--- config.mk ---
export PLATFORM = ihp-sg13g2
export DESIGN_NAME = threefish_round_ctrl_flat
export DESIGN_NICKNAME = d
export VERILOG_FILES = /design/src/rtl/threefish_round_ctrl_if.sv /design/src/rtl/threefish_round_ctrl.sv /design/src/flat_wrapper.sv
export SDC_FILE = /design/constraint.sdc
export NUM_CORES = 1
export LEC_CHECK = 0
export BUFFER_PORTS_ARGS = -buffer_cell sg13g2_buf_2
export CORE_UTILIZATION = 35
export DETAILED_ROUTE_END_ITERATION = 7
export GPL_TIMING_DRIVEN = 1
export PLACE_DENSITY = 0.61
export SLEW_MARGIN = 40
export SYNTH_ARGS = -nofsm -noshare
export SYNTH_HDL_FRONTEND = slang
export SYNTH_SLANG_ARGS = --single-unit
--- constraint.sdc ---
create_clock -name clk -period 1.16 [get_ports clk]
set_input_delay 0.232 -clock clk [delete_from_list [all_inputs] [get_ports clk]]
set_output_delay 0.232 -clock clk [all_outputs]
set_load 0.005 [all_outputs]
--- src/rtl/threefish_round_ctrl_if.sv ---
`default_nettype none
// +----------------------------------------------------------------------+
// | threefish_round_ctrl_if : handshake and strobe bundle of the         |
// | Threefish-512 round controller.                    Revision: 1.0     |
// +----------------------------------------------------------------------+
interface threefish_round_ctrl_if;
   logic       abort;
   logic       in_valid;
   logic       in_ready;
   logic       load_en;
   logic       inj_en;
   logic [4:0] subkey_idx;
   logic       rnd_en;
   logic [2:0] rot_sel;
   logic       busy;
   logic       out_valid;
   logic       out_ready;

   // master is the controller side; slave is the source/datapath/consumer side.
   modport master (
      input  abort, in_valid, out_ready,
      output in_ready, load_en, inj_en, subkey_idx, rnd_en, rot_sel, busy, out_valid
   );
   modport slave (
      output abort, in_valid, out_ready,
      input  in_ready, load_en, inj_en, subkey_idx, rnd_en, rot_sel, busy, out_valid
   );
endinterface
`default_nettype wire

--- src/rtl/threefish_round_ctrl.sv ---
`default_nettype none
// +----------------------------------------------------------------------+
// | threefish_round_ctrl : sequences load, subkey injections and rounds  |
// | of the Threefish-512 datapath.                     Revision: 1.0     |
// +----------------------------------------------------------------------+
module threefish_round_ctrl #(
   parameter int NUM_ROUNDS = 72,
   parameter int INJ_PERIOD = 4
) (
   input  wire logic                   clk,
   input  wire logic                   rst_n,
   threefish_round_ctrl_if.master      ctrl_io
);
   localparam int NUM_SUBKEYS = NUM_ROUNDS / INJ_PERIOD + 1;
   localparam int RND_W       = 7;
   localparam int SK_W        = 5;
   localparam int PH_W        = (INJ_PERIOD > 1) ? $clog2(INJ_PERIOD) : 1;

   localparam logic [RND_W-1:0] c_RND_LAST = RND_W'(NUM_ROUNDS - 1);
   localparam logic [SK_W-1:0]  c_SK_LAST  = SK_W'(NUM_SUBKEYS - 1);
   localparam logic [PH_W-1:0]  c_PH_LAST  = PH_W'(INJ_PERIOD - 1);

   localparam logic [1:0] S_IDLE   = 2'd0;
   localparam logic [1:0] S_INJECT = 2'd1;
   localparam logic [1:0] S_ROUND  = 2'd2;
   localparam logic [1:0] S_DONE   = 2'd3;

   logic [1:0]       state_q, state_d;
   logic [RND_W-1:0] rnd_cnt_q, rnd_cnt_d;
   logic [PH_W-1:0]  ph_cnt_q, ph_cnt_d;
   logic [SK_W-1:0]  sk_cnt_q, sk_cnt_d;

   always_ff @(posedge clk or negedge rst_n) begin
      if (!rst_n) begin
         state_q   <= S_IDLE;
         rnd_cnt_q <= '0;
         ph_cnt_q  <= '0;
         sk_cnt_q  <= '0;
      end else begin
         state_q   <= state_d;
         rnd_cnt_q <= rnd_cnt_d;
         ph_cnt_q  <= ph_cnt_d;
         sk_cnt_q  <= sk_cnt_d;
      end
   end

   // Counters saturate at their last value so DONE still shows the final
   // subkey and rotation row; they are cleared whenever IDLE is re-entered.
   always_comb begin
      state_d   = state_q;
      rnd_cnt_d = rnd_cnt_q;
      ph_cnt_d  = ph_cnt_q;
      sk_cnt_d  = sk_cnt_q;
      if (ctrl_io.abort) begin
         state_d   = S_IDLE;
         rnd_cnt_d = '0;
         ph_cnt_d  = '0;
         sk_cnt_d  = '0;
      end else begin
         case (state_q)
            S_IDLE: begin
               if (ctrl_io.in_valid) begin
                  state_d   = S_INJECT;
                  rnd_cnt_d = '0;
                  ph_cnt_d  = '0;
                  sk_cnt_d  = '0;
               end
            end
            S_INJECT: begin
               if (sk_cnt_q == c_SK_LAST) begin
                  state_d = S_DONE;
               end else begin
                  state_d  = S_ROUND;
                  ph_cnt_d = '0;
                  sk_cnt_d = sk_cnt_q + 1'b1;
               end
            end
            S_ROUND: begin
               if (rnd_cnt_q != c_RND_LAST) begin
                  rnd_cnt_d = rnd_cnt_q + 1'b1;
               end
               if (ph_cnt_q == c_PH_LAST) begin
                  state_d  = S_INJECT;
                  ph_cnt_d = '0;
               end else begin
                  ph_cnt_d = ph_cnt_q + 1'b1;
               end
            end
            S_DONE: begin
               if (ctrl_io.out_ready) begin
                  state_d   = S_IDLE;
                  rnd_cnt_d = '0;
                  ph_cnt_d  = '0;
                  sk_cnt_d  = '0;
               end
            end
            default: begin
               state_d   = S_IDLE;
               rnd_cnt_d = '0;
               ph_cnt_d  = '0;
               sk_cnt_d  = '0;
            end
         endcase
      end
   end

   always_comb begin
      ctrl_io.in_ready   = (state_q == S_IDLE);
      ctrl_io.load_en    = (state_q == S_IDLE) && ctrl_io.in_valid && !ctrl_io.abort;
      ctrl_io.inj_en     = (state_q == S_INJECT);
      ctrl_io.rnd_en     = (state_q == S_ROUND);
      ctrl_io.out_valid  = (state_q == S_DONE);
      ctrl_io.busy       = (state_q != S_IDLE);
      ctrl_io.subkey_idx = sk_cnt_q;
      ctrl_io.rot_sel    = rnd_cnt_q[2:0];
   end
endmodule
`default_nettype wire

--- src/flat_wrapper.sv ---
// flat-port wrapper written by rule: the top's interface ports become plain ports
module threefish_round_ctrl_flat 
#(
   parameter int NUM_ROUNDS = 72,
   parameter int INJ_PERIOD = 4
)
  (clk, rst_n, ctrl_io_abort, ctrl_io_in_valid, ctrl_io_out_ready, ctrl_io_in_ready, ctrl_io_load_en, ctrl_io_inj_en, ctrl_io_subkey_idx, ctrl_io_rnd_en, ctrl_io_rot_sel, ctrl_io_busy, ctrl_io_out_valid);
  threefish_round_ctrl_if ctrl_io_i ();
  input  wire logic clk;
  input  wire logic rst_n;
  input wire logic [$bits(ctrl_io_i.abort)-1:0] ctrl_io_abort;
  input wire logic [$bits(ctrl_io_i.in_valid)-1:0] ctrl_io_in_valid;
  input wire logic [$bits(ctrl_io_i.out_ready)-1:0] ctrl_io_out_ready;
  output wire logic [$bits(ctrl_io_i.in_ready)-1:0] ctrl_io_in_ready;
  output wire logic [$bits(ctrl_io_i.load_en)-1:0] ctrl_io_load_en;
  output wire logic [$bits(ctrl_io_i.inj_en)-1:0] ctrl_io_inj_en;
  output wire logic [$bits(ctrl_io_i.subkey_idx)-1:0] ctrl_io_subkey_idx;
  output wire logic [$bits(ctrl_io_i.rnd_en)-1:0] ctrl_io_rnd_en;
  output wire logic [$bits(ctrl_io_i.rot_sel)-1:0] ctrl_io_rot_sel;
  output wire logic [$bits(ctrl_io_i.busy)-1:0] ctrl_io_busy;
  output wire logic [$bits(ctrl_io_i.out_valid)-1:0] ctrl_io_out_valid;
  assign ctrl_io_i.abort = ctrl_io_abort;
  assign ctrl_io_i.in_valid = ctrl_io_in_valid;
  assign ctrl_io_i.out_ready = ctrl_io_out_ready;
  assign ctrl_io_in_ready = ctrl_io_i.in_ready;
  assign ctrl_io_load_en = ctrl_io_i.load_en;
  assign ctrl_io_inj_en = ctrl_io_i.inj_en;
  assign ctrl_io_subkey_idx = ctrl_io_i.subkey_idx;
  assign ctrl_io_rnd_en = ctrl_io_i.rnd_en;
  assign ctrl_io_rot_sel = ctrl_io_i.rot_sel;
  assign ctrl_io_busy = ctrl_io_i.busy;
  assign ctrl_io_out_valid = ctrl_io_i.out_valid;
  threefish_round_ctrl #(.NUM_ROUNDS(NUM_ROUNDS), .INJ_PERIOD(INJ_PERIOD)) u_core (.clk(clk), .rst_n(rst_n), .ctrl_io(ctrl_io_i));
endmodule
==> metrics.txt, run 1 <==
largest net degree at the start of global routing 9; clock sink count 16; die area 11300 um2; final setup vio count 0; Largest stage delay, worst path 0.21 ns; area of the mapped netlist 1770 um2; Worst-Skew Late Latency 0.18 ns; Max Cap Viol 0; Top FF cell, synth dfrbpq_1; drt drc 0; Die Y 106 um; Syn. warnings 1; IO Pins 19; critical path type flip-flop to output port; Well Taps 0; path type of the worst min-delay path primary input to async pin; GRT Resource Usage Total 4.52%; Worst-path clk slew 0.04 ns; fmax 0.917 GHz; setup ws final 0.0695 ns; total negative slack 0 ns; Routed Antenna Nets 0; CP endpoint kind output port; CTS Buf Count 5; Root Buffer buf_4; CP bufs+invs 3; share of cells above drive strength 1 18.8%; IO buf count 18; top cell type's share of synthesized area 44.3%; DRT Wirelength 3.23 mm; vias in the first global route 939; Critical Path RT 0.93 ns; Final Cycle Share 94.0%; Post-DP HPWL 2.54 mm; cell row count 18; Post-Syn Instances 123; delay-heaviest family, CP buffers and inverters; R2R Setup Slk 0.11 ns; largest cells by area after synthesis dfrbpq_1 (44%), a21o_1 (7.9%), o21ai_1 (7.2%); Synth area leader dfrbpq_1; max-fanout violation count 0; routability cong. 0.490; Relative slew margins 87.1%; grt ovf 0; pwr dens 649 nW/um2; clk buf depth 2; post-synth cell types 25; leak pwr 179 nW; worst vdd ir 6650 uV; Max stage delay cell, worst path dfrbpq_2; Synthesized Nets 128; DIE WIDTH 106 um; status completed; vias per inst 6.23; Worst EP arrival 0.86 ns; ant diodes 0; unrepaired setup endpoints after global routing false; P&R area growth vs syn 14.2%; count leader, synth dfrbpq_1; Clock Skews 0.00472 ns; initial antenna violation count 0; Worst-Margin Slew 0.323 ns; Pins Over Slew Limit 0; Starting Density 36.8%; Final #Nets 156; CTS tree built; H-tree Lvls 2; Startpoint Class flip-flop; Via Count 929; crit-path max FO 6; Period minus WS final 1.09 ns; post-placement worst setup slack 0.104 ns; first-pass GRT wire length 5.56 mm; wire per inst 21.7 um; Yosys reg bits 16; Post-synth top cells dfrbpq_1 (16), o21ai_1 (14), a21o_1 (11), nor2_1 (11), inv_1 (10); CP Cell Sequence buf_1 -> inv_1 -> nand2_1 -> nor3_1 -> buf_2; final-report hold violation count 0; drt first pass iters 4; Initial DRC Count 40; Seq/Total Area, Yosys 44.3%; CORE AREA 4800 um2; Synth Area per Inst 14.4 um2
==> cell families (layout without fill, tap and decap cells) <==
family                 after synthesis  in the layout  synth area share [%]
and+or+nand+nor                     50             50                  25.2
buffers and inverters               18             44                  7.08
DFF                                 16             16                  44.3
AOI/OAI and AO/OA                   38             38                  22.4
muxes                                1              1                  1.03
==> registers in the layout (all words and copies together) (netlist names) <==
register / flops
u_core.ctrl_io.subkey_idx: 5
u_core.ph_cnt_q: 2
u_core.rnd_cnt_q: 7
u_core.state_q: 2
==> layer usage <==
metal	global-route usage, %	routed length [um]	vias to the layer above
Metal1	-	-	488
Metal2	11.9	1780	418
Metal3	6.79	1360	23
Metal4	0	95	0
Metal5	0	0	-
==> placed cells by master, fill, tap and decap left out, drive strengths merged <==
cell / count
buf: 32
dfrbpq: 16
o21ai: 14
inv: 12
nor2: 11
a21o: 11
a21oi: 9
nand2: 7
nand2b: 6
nor2b: 5
nor4: 5
and2: 5
nor3: 4
nand3: 4
a22oi: 3
nand4: 2
mux2: 1
and3: 1
a221oi: 1
==> area by class of cell <==
cell class,instances,area [um2]
Clock buffer,5,72.6
Fill cell,312,2780
Inverter,12,72.6
Multi-Input combinational cell,89,860
Sequential cell,16,786
Timing Repair Buffer,27,229
==> through the flow <==
stage               hold slack, ns  std cells  instance area [um2]  utilization, %  total power, W
floorplan                    0.278        123                 1770               -        0.000953
global placement             0.308        142                 1930            40.2         0.00103
detailed placement           0.305        142                 1930            40.2         0.00104
CTS                          0.211        147                 2000            41.7         0.00131
global route                 0.208        149                 2020            42.1         0.00138
finish                       0.217        149                 2020            42.1         0.00131
==> where the power goes <==
group	internal [W]	switching (W)	total, W
Combinational	0.0000934	0.000110	0.000204
Sequential	0.000795	0.0000326	0.000828
Clock	0.000158	0.000122	0.000279
==> final timing paths <==
kind	cells past startpoint	end	startpoint
max in group asynchronous	2	u_core.ph_cnt_q[0]$_DFFE_PN0P_	rst_n
min	1	u_core.ctrl_io.subkey_idx[2]$_DFFE_PN0P_	rst_n
max	5	ctrl_io_load_en	u_core.state_q[0]$_DFFE_PN0P_
min reg2reg	2	u_core.rnd_cnt_q[1]$_DFFE_PN0P_	u_core.rnd_cnt_q[1]$_DFFE_PN0P_
max reg2reg	5	u_core.rnd_cnt_q[2]$_DFFE_PN0P_	u_core.state_q[0]$_DFFE_PN0P_
min in group clk	2	u_core.state_q[0]$_DFFE_PN0P_	ctrl_io_abort
==> repair_timing <==
item | CTS | global route
hold buffers | 0 | 0
setup buffers | 0 | 2
gates resized for setup | 0 | 1
setup endpoints to repair | 0 | 3
No activity file was read; power rests on OpenSTA's default activity.
==> inputs of run 2 (changes only) <==
--- a/config.mk
+++ b/config.mk
@@ -6,10 +6,12 @@
 export NUM_CORES = 1
 export LEC_CHECK = 0
 export BUFFER_PORTS_ARGS = -buffer_cell sg13g2_buf_2
+export CELL_PAD_IN_SITES_DETAIL_PLACEMENT = 1
+export CELL_PAD_IN_SITES_GLOBAL_PLACEMENT = 1
 export CORE_UTILIZATION = 35
 export DETAILED_ROUTE_END_ITERATION = 7
 export GPL_TIMING_DRIVEN = 1
-export PLACE_DENSITY = 0.61
+export PLACE_DENSITY = 0.74
 export SLEW_MARGIN = 40
 export SYNTH_ARGS = -nofsm -noshare
 export SYNTH_HDL_FRONTEND = slang
==> run 2 against run 1 <==
Net effect:
- cell count down 2.0%
- first-iteration DRC count up 120%
- largest power group unchanged
- sequential cell count unchanged
- hold slack better by 0.019 ns
==> metrics.txt, run 2 (synthesized netlist as in run 1, its figures left out) <==
leak pwr 166 nW; GRT Resource Usage Total 4.87%; status completed; largest net degree at the start of global routing 9; P&R area growth vs syn 13.6%; Initial DRC Count 88; DIE WIDTH 106 um; CP endpoint kind output port; Worst-Margin Slew 0.310 ns; path type of the worst min-delay path primary input to async pin; Hold-fix buffers, CTS 0; Comb power frac 15.8%; commonest non-fill, non-tap cell in the layout buf_2; setup bufs post-CTS 0; max-fanout violation count 0; IO Pins 19; fmax 0.932 GHz; cell-internal power 0.00105 W; Worst-path clk slew 0.04 ns; Critical Path RT 0.93 ns; Worst EP arrival 0.84 ns; max reg flops 7; CTS Buf Count 5; H-tree Lvls 2; DRT Wirelength 3.46 mm; drt first pass iters 4; clock sink count 16; critical path type flip-flop to output port; vias in the first global route 930; Routed Antenna Nets 0; first-pass GRT wire length 5.87 mm; NetSw 0.000276 W; final-report hold violation count 0; grt ovf 0; cell row count 18; storage element area 786 um2; FF-to-FF Start u_core.state_q[0]$_DFFE_PN0P_; clk buf depth 2; routability cong. 0.468; drt drc 0; Pins Over Slew Limit 0; vias per inst 6.10; Starting Density 36.8%; Most flops, register u_core.rnd_cnt_q; area of the multi-input gates 871 um2; final setup vio count 0; Max Cap Viol 0; Resize count post-CTS 0; post-placement worst setup slack 0.111 ns; CORE AREA 4800 um2; Startpoint Class flip-flop; total power 0.00132 W; unrepaired setup endpoints after global routing false; Well Taps 0; crit-path max FO 6; Clock Skews 0.00450 ns; Root Buffer buf_4; ant diodes 0; Net Sw Frac 20.9%; die area 11300 um2; clock power share 21.6%; setup ws final 0.0876 ns; wire per inst 23.7 um; IO buf count 18; pwr dens 658 nW/um2; worst vdd ir 3710 uV; Relative slew margins 87.6%; total negative slack 0 ns; Post-DP HPWL 2.71 mm; Period minus WS final 1.07 ns; most frequent cells in the layout buf_2 (19), dfrbpq_1 (15), o21ai_1 (14), nor2_1 (11), a21o_1 (11); CTS tree built; Critical path origin u_core.state_q[0]$_DFFE_PN0P_; Flop pwr share 62.6%; Worst-Skew Late Latency 0.18 ns; Final Cycle Share 92.4%; Die Y 106 um; FILL cells 361; Via Count 891; initial antenna violation count 0; share of cells above drive strength 1 21.2%; Final #Nets 153
## run 2: changes by cell type in the layout (fill, tap and decap cells not counted)
cell     previous run  this run
nand2_2             1         2
buf_1               9         5
nand2_1             6         5
nor3_1              4         3
nor3_2              0         1
buf_2              18        19
## run 2: final cells by class
cell class | instances | share of cell area [%]
Timing Repair Buffer | 24 | 10.4
Sequential cell | 16 | 39.1
Multi-Input combinational cell | 89 | 43.3
Inverter | 12 | 3.61
Clock buffer | 5 | 3.61
## run 2: metal layers
metal / routed length [um] / share of wire (%) / GRT usage [%] / vias up
Metal3: 1450 / 42 / 7.02 / 8
Metal2: 2000 / 58 / 13.2 / 401
Metal1: - / - / - / 482
Metal4: 12 / 0.35 / 0 / 0
Metal5: 0 / 0 / 0 / -
## run 2: path summary, 6_finish.rpt
path | to | slack (ns) | cells after the start
worst max register to register | u_core.rnd_cnt_q[2]$_DFFE_PN0P_ | 0.09 | 5
worst min-delay path | u_core.ctrl_io.subkey_idx[2]$_DFFE_PN0P_ | 0.24 | 1
worst min register to register | u_core.rnd_cnt_q[1]$_DFFE_PN0P_ | 0.31 | 2
min in group clk | u_core.state_q[0]$_DFFE_PN0P_ | 0.29 | 3
worst max-delay path | ctrl_io_load_en | 0.09 | 5
max in group asynchronous | u_core.state_q[1]$_DFFE_PN0P_ | 0.66 | 2
## run 2: power groups by stage
stage / combinational, W / clock, W / sequential [W]
CTS: 0.000207 / 0.000294 / 0.000827
global placement: 0.000203 / 0 / 0.000832
detailed placement: 0.000205 / 0 / 0.000835
finish: 0.000208 / 0.000286 / 0.000828
floorplan: 0.000125 / 0 / 0.000829
global route: 0.000233 / 0.000319 / 0.000834
## run 2: worst max-delay path, cell delays in order, from the launching register on
cell	delay [ns]
dfrbpq_1	0.22
buf_1	0.12
inv_1	0.08
nand2_2	0.08
nor3_2	0.07
buf_2	0.09
## run 2: through the flow
step | utilization (%) | instance area (um2) | std cells | hold slack [ns]
5_1_grt | 41.9 | 2010 | 146 | 0.226
2_1_floorplan | - | 1770 | 123 | 0.278
4_1_cts | 41.6 | 2000 | 146 | 0.231
3_5_place_dp | 40.1 | 1930 | 141 | 0.305
3_3_place_gp | 40.1 | 1930 | 141 | 0.309
6_report | 41.9 | 2010 | 146 | 0.236
==> inputs of run 3 (changes only) <==
--- a/config.mk
+++ b/config.mk
@@ -8,10 +8,10 @@
 export BUFFER_PORTS_ARGS = -buffer_cell sg13g2_buf_2
 export CELL_PAD_IN_SITES_DETAIL_PLACEMENT = 1
 export CELL_PAD_IN_SITES_GLOBAL_PLACEMENT = 1
-export CORE_UTILIZATION = 35
+export CORE_UTILIZATION = 46
 export DETAILED_ROUTE_END_ITERATION = 7
 export GPL_TIMING_DRIVEN = 1
-export PLACE_DENSITY = 0.74
+export PLACE_DENSITY = 0.92
 export SLEW_MARGIN = 40
 export SYNTH_ARGS = -nofsm -noshare
 export SYNTH_HDL_FRONTEND = slang
==> constraint.sdc (replaced) <==
create_clock -name clk -period 1.29 [get_ports clk]
set_input_delay 0.258 -clock clk [delete_from_list [all_inputs] [get_ports clk]]
set_output_delay 0.258 -clock clk [all_outputs]
set_load 0.005 [all_outputs]
==> run 3 against run 2 <==
Net effect:
- register-to-register slack better by 0.09 ns
- setup slack better by 0.055 ns
- sequential share of layout area is 0.66 points higher
- sequential power is 10% lower
- sequential cell count stayed put
- critical path depth stayed put
- largest power group unchanged
- combinational power is 7% lower
==> metrics.txt, run 3 (synthesized netlist as in run 1, its figures left out) <==
Worst EP arrival 0.89 ns; Final Cycle Share 88.9%; fmax 0.872 GHz; Period minus WS final 1.15 ns; Worst-path clk slew 0.05 ns; max-fanout violation count 0; Routed Antenna Nets 0; Initial DRC Count 90; commonest non-fill, non-tap cell in the layout buf_2; most frequent cells in the layout buf_2 (23), dfrbpq_1 (16), o21ai_1 (14), nor2_1 (11), a21o_1 (11); CTS tree built; Max Cap Viol 0; drt drc 0; R2R Setup Slk 0.18 ns; Die Y 97.0 um; total negative slack 0 ns; unrepaired setup endpoints after global routing false; largest net degree at the start of global routing 9; FF-to-FF Start u_core.state_q[0]$_DFFE_PN0P_; DIE WIDTH 97.0 um; clk buf depth 2; max reg flops 7; grt ovf 0; clock sink count 16; Worst-Skew Late Latency 0.19 ns; IO buf count 18; path type of the worst min-delay path primary input to async pin; first-pass GRT wire length 6.30 mm; Pins Over Slew Limit 0; share of cells above drive strength 1 19.2%; final setup vio count 0; H-tree Lvls 2; Final #Nets 153; critical path type flip-flop to output port; Root Buffer buf_2; post-layout util 53.1%; P&R area growth vs syn 11.5%; DRT Wirelength 3.85 mm; IO Pins 19; drt first pass iters 4; total power 0.00112 W; worst vdd ir 2850 uV; initial antenna violation count 0; CTS Buf Count 5; hold_ws 0.247 ns; wire per inst 26.3 um; Relative slew margins 86.7%; cell row count 16; CORE AREA 3720 um2; dpl cells 141; Post-DP HPWL 3.03 mm; leak pwr 97.4 nW; Hold-fix buffers, CTS 0; final-report hold violation count 0; setup bufs post-CTS 0; crit-path max FO 7; Reg2Reg Depth 5; Well Taps 0; Clock Skews 0.0109 ns; Most flops, register u_core.rnd_cnt_q; vias in the first global route 985; GRT Resource Usage Total 6.23%; status completed; Critical Path RT 1.03 ns; CP endpoint kind output port; Starting Density 47.6%; Startpoint Class flip-flop; Finished Layout Cells 146; pwr dens 569 nW/um2; ant diodes 0; vias per inst 6.58; Via Count 960; routability cong. 0.495; Worst-Margin Slew 0.335 ns; die area 9410 um2; worst reg2reg endpoint u_core.rnd_cnt_q[3]$_DFFE_PN0P_
run 3: worst max-delay path by stage:
stage | slack [ns] | cells after the start | endpoint | from
3_5_place_dp | 0.19 | 6 | u_core.ph_cnt_q[0]$_DFFE_PN0P_ | ctrl_io_abort
6_report | 0.14 | 5 | ctrl_io_load_en | u_core.state_q[0]$_DFFE_PN0P_
4_1_cts | 0.12 | 5 | ctrl_io_load_en | u_core.state_q[0]$_DFFE_PN0P_
3_3_place_gp | 0.22 | 6 | u_core.ph_cnt_q[0]$_DFFE_PN0P_ | ctrl_io_abort
5_1_grt | 0.02 | 5 | ctrl_io_load_en | u_core.state_q[0]$_DFFE_PN0P_
2_1_floorplan | 0.41 | 5 | u_core.rnd_cnt_q[5]$_DFFE_PN0P_ | u_core.state_q[0]$_DFFE_PN0P_
run 3: critical path, cell delays in order (launching register included):
cell and delay [ns]:
dfrbpq_1 0.19, buf_1 0.13, inv_1 0.10, nand2_2 0.08
nor3_1 0.09, buf_2 0.10
run 3: what timing repair did:
action | in CTS | in global routing
endpoints found under the hold margin | 0 | 0
gates resized for setup | 0 | 1
endpoints found under the setup margin | 0 | 1
run 3: report_power, final:
group          internal [W]  switching, W
Combinational     0.0000814      0.000111
Sequential         0.000711     0.0000313
Clock             0.0000767      0.000111
Total              0.000869      0.000253
run 3: final cells by class:
| type | count | area (um2) |
|---|---|---|
| fill | 292 | 1740 |
| multi-input combinational | 89 | 864 |
| sequential | 16 | 784 |
| timing repair buffer | 24 | 207 |
| inverter | 12 | 72.6 |
| clock buffer | 5 | 45.4 |
run 3: per-layer routing:
metal	track usage, %	wire length [um]
Metal5	0	0
Metal4	0	87
Metal3	8.71	1600
Metal2	17.4	2160
run 3: through the flow:
stage          setup WS, ns  instance area, um2
2_1_floorplan         0.410                1770
3_3_place_gp          0.215                1920
3_5_place_dp          0.192                1920
4_1_cts               0.122                1970
5_1_grt              0.0174                1970
6_report              0.143                1970
